==> src/rtl/phy_pkg.sv <==
// rtl/phy_pkg.sv - symbols and lane-phy state encoding shared by the tx striper/serializer and rx aligner
package phy_pkg;

    localparam logic [7:0] COMMA_BC        = 8'hBC;
    localparam int         ALIGN_COUNT_DEF = 4;
    localparam int         LANES_DEF       = 4;

    typedef enum logic [1:0] {
        SEARCH = 2'd0,
        ALIGN  = 2'd1,
        ACTIVE = 2'd2
    } rx_state_e;

    // lane index width; a single lane still gets a 1-bit field
    function automatic int lane_w(input int lanes);
        return (lanes > 1) ? $clog2(lanes) : 1;
    endfunction

endpackage

==> src/rtl/serial_shift8.sv <==
// rtl/serial_shift8.sv - MSB-first serial-to-parallel window exposing the byte that includes the current bit
module serial_shift8 (
    input  logic       clk,
    input  logic       reset,
    input  logic       data_in,
    output logic [7:0] nxt_o
);

    // only the last seven bits need storing; the eighth is the live input
    logic [6:0] sr_q;

    assign nxt_o = {sr_q, data_in};

    always_ff @(posedge clk or negedge reset) begin
        if (!reset) begin
            sr_q <= '0;
        end else begin
            sr_q <= nxt_o[6:0];
        end
    end

endmodule

==> src/rtl/serial_paralelo_rx_align.sv <==
// rtl/serial_paralelo_rx_align.sv - comma-aligned serial deserializer with round-robin lane tagging
module serial_paralelo_rx_align
    import phy_pkg::*;
#(
    parameter logic [7:0] COMMA       = COMMA_BC,
    parameter int         ALIGN_COUNT = ALIGN_COUNT_DEF,
    parameter int         LANES       = LANES_DEF,
    localparam int        LW          = lane_w(LANES)
) (
    input  logic          clk,
    input  logic          reset,
    input  logic          data_in,
    output logic [7:0]    data_out,
    output logic          valid_out,
    output logic [LW-1:0] lane_id,
    output logic          byte_strobe,
    output logic          active
);

    rx_state_e     state_q, state_d;
    logic [2:0]    bit_cnt_q, bit_cnt_d;
    logic [3:0]    comma_cnt_q, comma_cnt_d;
    logic [LW-1:0] lane_ptr_q, lane_ptr_d;
    logic [7:0]    data_q, data_d;
    logic          valid_q, valid_d;
    logic [LW-1:0] lane_q, lane_d;
    logic          strobe_q, strobe_d;
    logic          active_q, active_d;

    logic [7:0]    nxt;
    logic          is_comma;
    logic          boundary;
    logic [LW-1:0] lane_ptr_inc;

    serial_shift8 u_shift (
        .clk     (clk),
        .reset   (reset),
        .data_in (data_in),
        .nxt_o   (nxt)
    );

    assign is_comma     = (nxt == COMMA);
    assign boundary     = (bit_cnt_q == 3'd7);
    assign lane_ptr_inc = (lane_ptr_q == LW'(LANES - 1)) ? '0 : lane_ptr_q + LW'(1);

    always_ff @(posedge clk or negedge reset) begin
        if (!reset) begin
            state_q     <= SEARCH;
            bit_cnt_q   <= '0;
            comma_cnt_q <= '0;
            lane_ptr_q  <= '0;
            data_q      <= '0;
            valid_q     <= 1'b0;
            lane_q      <= '0;
            strobe_q    <= 1'b0;
            active_q    <= 1'b0;
        end else begin
            state_q     <= state_d;
            bit_cnt_q   <= bit_cnt_d;
            comma_cnt_q <= comma_cnt_d;
            lane_ptr_q  <= lane_ptr_d;
            data_q      <= data_d;
            valid_q     <= valid_d;
            lane_q      <= lane_d;
            strobe_q    <= strobe_d;
            active_q    <= active_d;
        end
    end

    always_comb begin
        state_d     = state_q;
        bit_cnt_d   = bit_cnt_q + 3'd1;
        comma_cnt_d = comma_cnt_q;
        lane_ptr_d  = lane_ptr_q;
        data_d      = data_q;
        valid_d     = valid_q;
        lane_d      = lane_q;
        strobe_d    = 1'b0;
        active_d    = active_q;

        case (state_q)
            SEARCH: begin
                bit_cnt_d = '0;
                if (is_comma) begin
                    comma_cnt_d = 4'd1;
                    if (ALIGN_COUNT == 1) begin
                        state_d  = ACTIVE;
                        active_d = 1'b1;
                    end else begin
                        state_d = ALIGN;
                    end
                end
            end
            ALIGN: begin
                // only boundary-phase symbols count; anything else there breaks the run
                if (boundary) begin
                    if (is_comma) begin
                        comma_cnt_d = comma_cnt_q + 4'd1;
                        if (comma_cnt_q + 4'd1 == 4'(ALIGN_COUNT)) begin
                            state_d  = ACTIVE;
                            active_d = 1'b1;
                        end
                    end else begin
                        comma_cnt_d = '0;
                        state_d     = SEARCH;
                    end
                end
            end
            ACTIVE: begin
                if (boundary) begin
                    data_d   = nxt;
                    strobe_d = 1'b1;
                    if (is_comma) begin
                        valid_d    = 1'b0;
                        lane_d     = '0;
                        lane_ptr_d = '0;
                    end else begin
                        valid_d    = 1'b1;
                        lane_d     = lane_ptr_q;
                        lane_ptr_d = lane_ptr_inc;
                    end
                end
            end
            default: begin
                state_d = SEARCH;
            end
        endcase
    end

    assign data_out    = data_q;
    assign valid_out   = valid_q;
    assign lane_id     = lane_q;
    assign byte_strobe = strobe_q;
    assign active      = active_q;

endmodule

==> config.mk <==
export PLATFORM = asap7
export DESIGN_NAME = serial_paralelo_rx_align
export DESIGN_NICKNAME = d
export VERILOG_FILES = /design/src/rtl/phy_pkg.sv /design/src/rtl/serial_shift8.sv /design/src/rtl/serial_paralelo_rx_align.sv
export SDC_FILE = /design/constraint.sdc
export NUM_CORES = 1
export LEC_CHECK = 0
export BUFFER_PORTS_ARGS = -buffer_cell BUFx2_ASAP7_75t_R
export CAP_MARGIN = 10
export CORE_MARGIN = 1
export CORE_UTILIZATION = 40
export CORNER = BC
export CTS_CLUSTER_SIZE = 14
export DETAILED_ROUTE_END_ITERATION = 16
export GPL_ROUTABILITY_DRIVEN = 0
export PLACE_DENSITY = 0.73
export RECOVER_POWER = 25
export SYNTH_ARGS = -nofsm -noshare
export SYNTH_HDL_FRONTEND = slang
export SYNTH_SLANG_ARGS = --single-unit
==> constraint.sdc <==
# times in ps, capacitances in fF
create_clock -name clk -period 170 [get_ports clk]
set_clock_uncertainty 20 [all_clocks]
set_input_delay 0 -clock clk [delete_from_list [all_inputs] [get_ports clk]]
set_output_delay 0 -clock clk [all_outputs]
set_load 2 [all_outputs]
Word level (Yosys, flattened, before mapping). Index checks and enable logic that the tools add are counted.

$add $sub $neg: 3. $mul: 0. Divide/modulo/power cells: 0. $lt $le $gt $ge: 0. Eq/ne operators: 9. Shift operators: 0. Multiplexer cells: 16. Bitwise logic cells: 1. Reductions and logical operators: 6.

Operators with widths (number): $mux 2 (7); $mux 4 (3); $eq 8x8->1 const B (1); $pmux 4 s2 (1); $reduce_and 4->1 (2); $pmux 2 s3 (1); $add 4x1->4 const B (1); $eq 2x2->1 const B (2); $eq 4x3->1 const B (1); $ne 2x2->1 const B (2); $add 3x1->3 const B (1); $eq 3x3->1 const B (1); $mux 1 (3); $mux 3 (1); $ne 3x3->1 const B (1); $reduce_and 3->1 (1); $add 2x1->2 const B (1); $eq 2x1->1 const B (1); $logic_not 2->1 (1); $reduce_and 2->1 (1); $reduce_bool 2->1 (1); $not 1->1 (1).

Bits in registers: 31. Bits in latches: 0. RAM bits: 0. ROM bits: 0. Input port bits: 3. Word-level logic and storage cells: 45. Memories kept: 0.

Depth between registers and ports, before layout. Gate-level depths: netlist of run 1.

Word-level depth: 6. Mapped depth: 6. Gate-level depth less buffers: 5.

Hierarchy. A second synthesis of run 1 with hierarchy kept.

Cells, all modules: 132. Area, all modules: 21.141 um^2.

Modules (own cells, without submodules): serial_paralelo_rx_align (times used 1, cells each 116, area each 17.860 um^2, sequential area each 9.098 um^2); serial_shift8 (times used 1, cells each 16, area each 3.280 um^2, sequential area each 2.654 um^2).

Worst setup path after synthesis of run 1. Ideal clock, no wire load.

Kind: register -> register. Start point: reg bit_cnt_q[0]. End point: reg lane_q[0] (netlist: lane_id[0]). Arrival time: 164.7 ps. Required time: 134.3 ps. Path slack: -30.3 ps. Stages on the path, launching flop included: 7. Clock period less this slack: 200.3 ps. Cell sequence: DFFASRHQNx1 OR3x2 OR3x2 INVx4 BUFx12f NAND2x2 OAI22x1.

Word-level cells in the longest chain between the ends: 2.

RTL lines: from (decl) (line serial_paralelo_rx_align.sv:21) `logic [2:0] bit_cnt_q, bit_cnt_d;`; from (signal assigned) (line serial_paralelo_rx_align.sv:59) `bit_cnt_q <= bit_cnt_d;`; $eq 3x3->1 (line serial_paralelo_rx_align.sv:43) `assign boundary = (bit_cnt_q == 3'd7);`; $reduce_and 2->1 (no line); to (signal assigned) (line serial_paralelo_rx_align.sv:64) `lane_q <= lane_d;`; to (decl) (line serial_paralelo_rx_align.sv:26) `logic [LW-1:0] lane_q, lane_d;`.

No other way between the ends. A chain may end at the register's enable or synchronous reset.

Final worst setup path of run 1.
Start point: reg u_shift.sr_q[1]. End point: reg comma_cnt_q[1].

Word-level cells in the longest chain between the ends: 4. Elaborated cells between the ends (all ways): 6. Those cells by class: eq/ne: 2; mux: 3; reduce/logical: 1.

RTL lines: from (decl) (line serial_shift8.sv:10) `logic [6:0] sr_q;`; from (signal assigned) (line serial_shift8.sv:18) `sr_q <= nxt_o[6:0];`; $eq 8x8->1 (*) (line serial_paralelo_rx_align.sv:42) `assign is_comma = (nxt == COMMA);`; $mux 4 (line serial_paralelo_rx_align.sv:97) `if (is_comma) begin`; $mux 4 (line serial_paralelo_rx_align.sv:96) `if (boundary) begin`; $pmux 4 s2 (line serial_paralelo_rx_align.sv:81) `case (state_q)`; to (signal assigned) (line serial_paralelo_rx_align.sv:60) `comma_cnt_q <= comma_cnt_d;`; to (decl) (line serial_paralelo_rx_align.sv:22) `logic [3:0] comma_cnt_q, comma_cnt_d;`.

Mark *: on every way between the ends. The rest lies on a longest branch, timed or not. The select of a mux whose other input is x is not followed.

==> reports/results.md, run 1 <==
| Metric | Reported |
|:---|:---|
| Startpoint of the worst-slack reg-to-reg timing path | u_shift.sr_q[1] |
| Top FF cell, synth | DFFASRHQNx1_ASAP7_75t_R |
| Count of cell instances traversed by the critical path | 4 |
| Clock root buffer | BUFx2_ASAP7_75t_R |
| CP Buf/Inv Count | 0 |
| Clock share of power | 44.4% |
| Ratio of total power to cell area | 15400 mW/mm2 |
| Die Y-Extent | 9.13 um |
| Number of buffers created by CTS | 5 |
| Proportion of layout cells with a drive suffix above 1 | 38.5% |
| Fmax | 5240 MHz |
| Register clock-pin slew on the reported worst setup and hold paths | 22 ps |
| Series of cell instances along the critical path | OR4x1 > OR5x1 > NOR2x1 > AO221x2 |
| Relative slew slack | 68.5% |
| Startpoint-to-endpoint class of the critical path | reg2reg |
| Sequential cell fraction of total power | 43.5% |
| Count of placed standard cells including taps | 245 |
| Worst Max-Slew Pin Slew | 101 ps |
| Hold crit path type | in2async |
| Number of distinct library cells after synthesis | 30 |
| Main combinational cell family by area after synthesis | simple AND/OR/NAND/NOR gates |
| Average via count per standard cell | 5.29 |
| Area fraction in compound gates after synthesis | 14.7% |
| Core region area | 49.7 um2 |
| Endpoint type of the worst setup path | register |
| Final critical-path share of the clock period | 112% |
| Gr usage total | 5.10% |
| CTS tree | built |
| Status | finished, violations left |
| Detailed-route wire length per cell | 1.25 um |
| Final setup violation count | 21 |
| Setup slack of the most critical reg-to-reg path | -21 ps |
| Sw Ratio | 29.5% |
| Area of the die | 83.3 um2 |
| Warnings, synthesis | 1 |
| Leftover overflow at the end of global routing | 0 |
| Number of buffers on the longest clock path | 2 |
| Internal | 0.000303 W |
| ANT cells | 0 |
| Max-slew violation count | 0 |
| Number of global-route vias before repair | 1275 |
| RSZ-0062 raised after global routing | yes |
| Worst ir drop on vdd | 3.94 mV |
| Wire length of the first global-routing pass | 546 um |
| Sum of internal, switching and leakage power | 0.000430 W |
| Synthesized cell area | 20.3 um2 |
| Share of flip-flops with an asynchronous set or reset | 100% |
| Place WS | -18.0 ps |
| Peak per-stage delay on the critical path | 45 ps |
| Later-pin clock latency in the skew report | 37 ps |
| Layout net count | 215 |
| Post-route ant nets | 0 |
| Timing endpoint of the critical path | comma_cnt_q[1] |
| Biggest fanout along the worst timing path | 4 |
| Combinational power share | 12.1% |
| Final Hold Slack | 1.59 ps |
| DRC violation count after routing | 0 |
| Drt first-iter violations | 11 |
| Filler-free cell count of the finished design | 265 |
| Hpwl dp | 243 um |
| M2 Use GR | 11.2% |
| Cell count after synthesis | 127 |
| Count of TritonRoute iterations in the first routing pass | 2 |
| Count of buffers from port buffering | 15 |
| I/O Pins | 16 |
| Worst Reg-to-Reg Cells | 4 |
| Pin count of the biggest net entering global routing | 32 |
| Arrival time at the worst endpoint | 195 ps |
| Worst path required time | 175 ps |
| CTS HTree Levels | 2 |
| Avg Synthesized Cell Area | 0.160 um2 |
| Busiest layer in global routing | M2 |
| M4 Track Usage GR | 2.16% |
| Layout overhead on the synthesized area | 37.3% |
| Total length of routed wires | 330 um |
| Switching power | 0.000127 W |
| Crit path max-delay family | simple AND/OR/NAND/NOR gates |
| Kind of start point of the critical path | register |
| Synthesized-area fraction occupied by xor and xnor cells | 0.790% |
| Count of final hold-check violations | 0 |
| Violated checks | negative setup slack |
| Reg-to-reg endpoint | comma_cnt_q[1] |
| Leak Pwr | 15.0 nW |
| X dimension of the die | 9.13 um |
| Final-layout setup total negative slack | -211 ps |
| Placement row count | 26 |
| Cell at the slowest stage of the critical path | DFFASRHQNx1_ASAP7_75t_R |
| Via count | 1401 |
| Clock Sink Count | 31 |
| Total of flip-flops plus latches after synthesis | 31 |
| Launch point of the worst path | u_shift.sr_q[1] |
| Initial Util | 40.9% |
| Min Tclk post-route | 191 ps |
| GR Layer Usage M3 | 10.1% |
| Max Cap Violations | 0 |
| Basic-gate share of the synthesized area counting and, or, nand and nor cells | 17.9% |
| Fraction of the mapped netlist area in adder cells | 0% |
| Worst setup margin | -20.7 ps |
| Sequential share of the synthesized area | 57.9% |
==> how the worst min path moves through the flow <==
stage / from / to / slack (ps) / depth (start not counted)
detailed placement: data_in / u_shift.sr_q[0] / -16 / 1
floorplan: reset / active / -37 / 0
global placement: data_in / u_shift.sr_q[0] / -16 / 1
CTS: reset / data_out[3] / 2 / 5
finish: reset / data_out[3] / 2 / 5
global route: reset / data_out[3] / 4 / 5
==> per-layer routing <==
metal / routed length [um] / up-vias
M7: 0 / -
M4: 22 / 14
M1: - / 550
M3: 168 / 54
M5: 7 / 0
M6: 0 / 0
M2: 131 / 783
==> stage by stage <==
step	util, %	cell area [um2]
6_report	56.2	27.9
4_1_cts	56.0	27.8
2_1_floorplan	-	21.6
3_5_place_dp	52.3	26.0
5_1_grt	56.2	27.9
3_3_place_gp	52.3	26.0
==> worst reg2reg max path, delay by kind of cell, from the launching register on <==
family,cells,stage delay [ps]
and+or+nand+nor,3,92
AOI/OAI and AO/OA,1,22
DFF,1,45
==> synthesized netlist by cell type (3+ instances only) <==
master	n	area (um2)
NAND2x1_ASAP7_75t_R	12	1.05
OA21x2_ASAP7_75t_R	10	1.02
AO21x1_ASAP7_75t_R	4	0.350
DFFASRHQNx1_ASAP7_75t_R	31	11.8
AND4x1_ASAP7_75t_R	3	0.306
AND2x2_ASAP7_75t_R	3	0.262
NOR2x1_ASAP7_75t_R	3	0.262
INVx1_ASAP7_75t_R	28	1.22
AND3x1_ASAP7_75t_R	5	0.437
==> power by group through the flow <==
| stage | registers [W] | clock network, W | logic (W) |
|---|---|---|---|
| after floorplan | 0.000196 | 0 | 0.0000240 |
| after global placement | 0.000193 | 0 | 0.0000461 |
| after detailed placement | 0.000193 | 0 | 0.0000466 |
| after CTS | 0.000187 | 0.000193 | 0.0000511 |
| after global routing | 0.000187 | 0.000201 | 0.0000550 |
| final | 0.000187 | 0.000191 | 0.0000522 |
==> registers in the layout, indices dropped and copies added (netlist names) <==
signal and count:
active 1, u_shift.sr_q 7, lane_ptr_q 2, byte_strobe 1, lane_id 2, data_out 8
state_q 2, comma_cnt_q 4, valid_out 1, bit_cnt_q 3
==> area by class of cell <==
type	count	area, um2
fillers	270	21.8
tie cells	31	1.36
well taps	52	1.52
multi-input cells	64	6.85
clock buffers	8	0.787
inverters	29	1.31
repair buffers	50	4.32
flip-flops and latches	31	11.8
==> placed cells by master (no fill, tap or decap), types with 3 or more instances in the layout <==
master	n
AND2x2_ASAP7_75t_R	3
AND3x1_ASAP7_75t_R	5
AND4x1_ASAP7_75t_R	3
AO21x1_ASAP7_75t_R	4
BUFx2_ASAP7_75t_R	30
BUFx3_ASAP7_75t_R	21
BUFx6f_ASAP7_75t_R	5
DFFASRHQNx1_ASAP7_75t_R	31
INVx1_ASAP7_75t_R	28
NAND2x1_ASAP7_75t_R	11
NOR2x1_ASAP7_75t_R	3
OA21x2_ASAP7_75t_R	10
TIEHIx1_ASAP7_75t_R	31
==> cell families (layout without fill, tap and decap cells) <==
logic type | Yosys count | after routing
DFF | 31 | 31
AOI/OAI and AO/OA | 26 | 26
buffers and inverters | 31 | 87
and+or+nand+nor | 37 | 37
other | 1 | 31
xor gates and xnor gates | 1 | 1
==> timing repair <==
item                                    4_1_cts  5_1_grt
endpoints found under the setup margin       21       21
resized for setup                             7        0
cloned                                        1        0
setup buffers                                 1        2
hold buffers                                  9        0
pin swaps                                     4        2
endpoints found under the hold margin        34        0
Note: power is estimated with default switching activity, not from simulation.
==> run 2, diff against run 1 <==
--- a/config.mk
+++ b/config.mk
@@ -8,12 +8,13 @@
 export BUFFER_PORTS_ARGS = -buffer_cell BUFx2_ASAP7_75t_R
 export CAP_MARGIN = 10
 export CORE_MARGIN = 1
-export CORE_UTILIZATION = 40
+export CORE_UTILIZATION = 51
 export CORNER = BC
+export CTS_BUF_LIST = BUFx8_ASAP7_75t_R
 export CTS_CLUSTER_SIZE = 14
 export DETAILED_ROUTE_END_ITERATION = 16
 export GPL_ROUTABILITY_DRIVEN = 0
-export PLACE_DENSITY = 0.73
+export PLACE_DENSITY = 0.86
 export RECOVER_POWER = 25
 export SYNTH_ARGS = -nofsm -noshare
 export SYNTH_HDL_FRONTEND = slang
==> reports/results.md, run 2 (synthesized netlist as in run 1, its figures left out) <==
| Metric | Reported |
|:---|:---|
| Core region area | 38.9 um2 |
| Endpoint type of the worst setup path | register |
| I/O Pins | 16 |
| Detailed-route wire length per cell | 1.43 um |
| Post-Route Utilization | 72.7% |
| RSZ-0062 raised after global routing | yes |
| CTS tree | built |
| ANT cells | 0 |
| Gr usage total | 7.20% |
| Layout overhead on the synthesized area | 39.2% |
| Worst setup margin | -21.2 ps |
| Status | finished, violations left |
| Register clock-pin slew on the reported worst setup and hold paths | 10 ps |
| Fmax | 5230 MHz |
| Internal | 0.000368 W |
| Final setup violation count | 21 |
| Initial Util | 52.2% |
| Clock Sink Count | 31 |
| Average via count per standard cell | 5.56 |
| Ratio of total power to cell area | 17600 mW/mm2 |
| Via count | 1434 |
| X dimension of the die | 8.31 um |
| Arrival time at the worst endpoint | 192 ps |
| Sw Ratio | 26.2% |
| Biggest fanout along the worst timing path | 5 |
| Layout net count | 215 |
| Count of buffers from port buffering | 15 |
| Clock share of power | 51.2% |
| Drt first-iter violations | 53 |
| Switching power | 0.000131 W |
| Die Y-Extent | 8.31 um |
| Count of final hold-check violations | 0 |
| Max-slew violation count | 0 |
| Number of flip-flops under the largest register name | 8 |
| Count of TritonRoute iterations in the first routing pass | 4 |
| Area of the die | 69.1 um2 |
| Worst ir drop on vdd | 6.49 mV |
| Number of buffers on the longest clock path | 2 |
| Total length of routed wires | 370 um |
| Startpoint-to-endpoint class of the critical path | reg2reg |
| Later-pin clock latency in the skew report | 35 ps |
| Place WS | -19.8 ps |
| Summed area of non-filler cells in the final layout | 28.3 um2 |
| Kind of start point of the critical path | register |
| Leftover overflow at the end of global routing | 0 |
| Hpwl dp | 255 um |
| Final critical-path share of the clock period | 112% |
| Violated checks | negative setup slack |
| Number of buffers created by CTS | 5 |
| CTS HTree Levels | 2 |
| Sequential cell fraction of total power | 38.0% |
| Hold crit path type | in2async |
| Number of global-route vias before repair | 1343 |
| Worst path required time | 171 ps |
| Clock root buffer | BUFx8_ASAP7_75t_R |
| Leak Pwr | 15.8 nW |
| Fillers | 171 |
| Most frequent cells in the layout | 31 x DFFASRHQNx1_ASAP7_75t_R, 31 x TIEHIx1_ASAP7_75t_R, 28 x INVx1_ASAP7_75t_R |
| Pin count of the biggest net entering global routing | 32 |
| DRC violation count after routing | 0 |
| Max Cap Violations | 0 |
| Wire length of the first global-routing pass | 612 um |
| Final-layout setup total negative slack | -230 ps |
| Post-route ant nets | 0 |
| Area of all sequential standard cells | 11.8 um2 |
| Proportion of layout cells with a drive suffix above 1 | 38.2% |
| Min Tclk post-route | 191 ps |
| Area taken by multi-input logic gates | 6.85 um2 |
| Placement row count | 23 |
| Worst Max-Slew Pin Slew | 107 ps |
| Final Hold Slack | 3.34 ps |
| Combinational power share | 10.8% |
| DP Area | 25.5 um2 |
| Relative slew slack | 66.6% |
-- run 2: cell type report --
| class | count | share of cell area (%) |
|---|---|---|
| Sequential cell | 31 | 41.6 |
| Inverter | 29 | 4.64 |
| Tie cell | 31 | 4.80 |
| Clock buffer | 6 | 3.71 |
| Multi-Input combinational cell | 64 | 24.2 |
| Tap cell | 46 | 4.74 |
| Timing Repair Buffer | 50 | 16.1 |
| Clock inverter | 1 | 0.206 |
-- run 2: worst paths after layout --
path	startpoint	to	slack, ps	cells after the start
max	u_shift.sr_q[6]	state_q[0]	-21	5
min	reset	data_out[3]	3	5
max reg2reg	u_shift.sr_q[6]	state_q[0]	-21	5
min reg2reg	lane_id[0]	lane_id[0]	19	1
max in group asynchronous	reset	valid_out	100	5
min in group clk	data_in	u_shift.sr_q[0]	7	6
-- run 2: power by group through the flow --
stage	Combinational [W]	Sequential (W)	Clock, W
2_1_floorplan	0.0000240	0.000196	0
3_3_place_gp	0.0000446	0.000193	0
3_5_place_dp	0.0000455	0.000193	0
4_1_cts	0.0000509	0.000190	0.000257
5_1_grt	0.0000560	0.000190	0.000267
6_report	0.0000538	0.000190	0.000255
-- run 2: repair_timing --
item | CTS | global route
pin swaps | 6 | 7
setup endpoints to repair | 20 | 21
hold buffers | 9 | 0
gates cloned | 1 | 0
setup buffers | 1 | 4
gates resized for setup | 10 | 1
hold endpoints to repair | 33 | 0
-- run 2: worst max-delay path, cell delays in order (launching register included) --
cell	delay, ps
DFFASRHQNx1_ASAP7_75t_R	43
OR4x1_ASAP7_75t_R	33
BUFx6f_ASAP7_75t_R	16
OR3x4_ASAP7_75t_R	37
AO21x1_ASAP7_75t_R	20
AOI21x1_ASAP7_75t_R	8
-- run 2: stage by stage --
step	power [W]	instances
floorplan	0.000220	157
global placement	0.000237	236
detailed placement	0.000239	236
CTS	0.000497	254
global route	0.000513	258
finish	0.000499	258
-- run 2: metal layers --
layer / global-route usage [%] / wire, um
M2: 13.7 / 116
M5: 2.82 / 11
M3: 15.7 / 208
M7: 0 / 0
M4: 2.99 / 34
M6: 0 / 0
==> run 3, diff against run 2 <==
--- a/config.mk
+++ b/config.mk
@@ -8,13 +8,13 @@
 export BUFFER_PORTS_ARGS = -buffer_cell BUFx2_ASAP7_75t_R
 export CAP_MARGIN = 10
 export CORE_MARGIN = 1
-export CORE_UTILIZATION = 51
+export CORE_UTILIZATION = 54
 export CORNER = BC
 export CTS_BUF_LIST = BUFx8_ASAP7_75t_R
 export CTS_CLUSTER_SIZE = 14
 export DETAILED_ROUTE_END_ITERATION = 16
 export GPL_ROUTABILITY_DRIVEN = 0
-export PLACE_DENSITY = 0.86
+export PLACE_DENSITY = 0.9
 export RECOVER_POWER = 25
 export SYNTH_ARGS = -nofsm -noshare
 export SYNTH_HDL_FRONTEND = slang
==> reports/results.md, run 3 (synthesized netlist as in run 1, its figures left out) <==
| Metric | Reported |
|:---|:---|
| Biggest fanout along the worst timing path | 4 |
| Max Cap Violations | 0 |
| Most frequent cells in the layout | 31 x DFFASRHQNx1_ASAP7_75t_R, 31 x TIEHIx1_ASAP7_75t_R, 28 x INVx1_ASAP7_75t_R |
| Placement row count | 22 |
| Sw Ratio | 27.0% |
| Initial Util | 56.0% |
| Number of global-route vias before repair | 1400 |
| Switching power | 0.000137 W |
| Area taken by multi-input logic gates | 7.04 um2 |
| Worst setup margin | -22.4 ps |
| Internal | 0.000370 W |
| Total length of routed wires | 383 um |
| CTS tree | built |
| Die Y-Extent | 8.13 um |
| Number of buffers on the longest clock path | 2 |
| Later-pin clock latency in the skew report | 35 ps |
| Status | finished, violations left |
| Area of all sequential standard cells | 11.8 um2 |
| Area of the die | 66.1 um2 |
| Leftover overflow at the end of global routing | 0 |
| Leak Pwr | 16.5 nW |
| Post-route ant nets | 0 |
| Hpwl dp | 259 um |
| Arrival time at the worst endpoint | 194 ps |
| Violated checks | negative setup slack |
| Worst ir drop on vdd | 6.36 mV |
| M4 routed wirelength | 42 um |
| Wire length of the first global-routing pass | 648 um |
| Layout net count | 218 |
| Series of cell instances along the critical path | OR4x1 > BUFx3 > NOR3x2 > AND5x1 > AO221x2 |
| Average via count per standard cell | 5.67 |
| Clock Sink Count | 31 |
| Max-slew violation count | 0 |
| Detailed-routed wire length on M3 | 210 um |
| Detailed-routing wirelength on M2 | 121 um |
| Clock share of power | 52.0% |
| Ratio of total power to cell area | 17700 mW/mm2 |
| X dimension of the die | 8.13 um |
| Worst path required time | 172 ps |
| CTS HTree Levels | 2 |
| Detailed-route wire length per cell | 1.47 um |
| Peak per-stage delay on the critical path | 42 ps |
| Relative slew slack | 67.2% |
| Number of buffers created by CTS | 5 |
| Register clock-pin slew on the reported worst setup and hold paths | 10 ps |
| Gr usage total | 7.75% |
| Final setup violation count | 20 |
| Count of final hold-check violations | 0 |
| Core region area | 36.2 um2 |
| Count of buffers from port buffering | 15 |
| Sequential cell fraction of total power | 37.3% |
| ANT cells | 0 |
| DRC violation count after routing | 0 |
| Combinational power share | 10.7% |
| RSZ-0062 raised after global routing | yes |
| Clock root buffer | BUFx8_ASAP7_75t_R |
| Number of flip-flops under the largest register name | 8 |
| Count of TritonRoute iterations in the first routing pass | 4 |
| Hold crit path type | in2async |
| Fillers | 156 |
| Post-Route Utilization | 79.3% |
| Cell at the slowest stage of the critical path | DFFASRHQNx1_ASAP7_75t_R |
| Min Tclk post-route | 192 ps |
| I/O Pins | 16 |
| Drt first-iter violations | 35 |
| Endpoint type of the worst setup path | register |
| Pin count of the biggest net entering global routing | 32 |
| Proportion of layout cells with a drive suffix above 1 | 40.3% |
| Worst Reg-to-Reg Cells | 5 |
| Final-layout setup total negative slack | -219 ps |
| Final critical-path share of the clock period | 113% |
| Startpoint-to-endpoint class of the critical path | reg2reg |
| Layout overhead on the synthesized area | 41.5% |
| Fmax | 5200 MHz |
| Kind of start point of the critical path | register |
| Worst Max-Slew Pin Slew | 105 ps |
| Via count | 1473 |
run 3: cell count changes in the layout (fill, tap and decap cells not counted):
cell                 before  now
BUFx6f_ASAP7_75t_R        6    9
INVx3_ASAP7_75t_R         0    1
NAND2x1_ASAP7_75t_R      11   10
NOR3x1_ASAP7_75t_R        2    1
BUFx12f_ASAP7_75t_R       1    0
BUFx3_ASAP7_75t_R        19   20
NAND2x2_ASAP7_75t_R       2    3
NOR3x2_ASAP7_75t_R        0    1
run 3: power groups by stage:
stage	Clock (W)	Combinational [W]	Sequential [W]
6_report	0.000264	0.0000543	0.000189
3_5_place_dp	0	0.0000455	0.000193
5_1_grt	0.000276	0.0000572	0.000190
2_1_floorplan	0	0.0000240	0.000196
3_3_place_gp	0	0.0000445	0.000193
4_1_cts	0.000266	0.0000526	0.000189
run 3: stage by stage:
step	hold WS [ps]	setup WS, ps	instances	power (W)	cell area, um2
floorplan	-36.9	-28.2	157	0.000220	21.6
global placement	-16.3	-15.7	233	0.000237	25.4
detailed placement	-15.9	-19.9	233	0.000238	25.4
CTS	5.45	-20.3	258	0.000508	28.6
global route	4.98	-26.2	260	0.000523	28.7
finish	2.94	-22.4	260	0.000508	28.7
run 3: final timing paths:
kind | from | to | slack (ps)
worst max register to register | u_shift.sr_q[1] | comma_cnt_q[1] | -22
worst max-delay path | u_shift.sr_q[1] | comma_cnt_q[1] | -22
worst min-delay path | reset | data_out[3] | 3
max in group asynchronous | reset | u_shift.sr_q[5] | 101
min in group clk | data_in | u_shift.sr_q[0] | 5
worst min register to register | lane_id[0] | lane_id[0] | 19
run 3: per-layer routing:
metal / vias up / track usage [%] / share of wire [%]
M4: 20 / 4.06 / 11
M7: - / 0 / 0
M3: 105 / 16.4 / 55
M5: 0 / 2.16 / 2.1
M6: 0 / 0 / 0
M1: 555 / - / -
M2: 793 / 15.3 / 32
run 3: what timing repair did:
action                                  CTS  global route
cloned                                    1             0
hold buffers                              9             0
setup buffers                             7             2
hold endpoints to repair                 33             0
pin swaps                                10            10
resized for setup                        11             0
endpoints found under the setup margin   19            20
run 3: critical path: cells and delay by family (launching register included):
family / cells / cell delay, ps
flip-flops: 1 / 42
AND/OR/NAND/NOR: 3 / 79
AO/OA/AOI/OAI: 1 / 17
buffers and inverters: 1 / 20
run 3: area by class of cell:
cell class | count | area share [%]
tie | 31 | 4.72
clock inverter | 2 | 0.457
clock buffer | 6 | 3.65
timing repair buffer | 53 | 16.7
tap | 44 | 4.46
inverter | 29 | 4.57
multi-input combinational | 64 | 24.5
sequential | 31 | 40.9
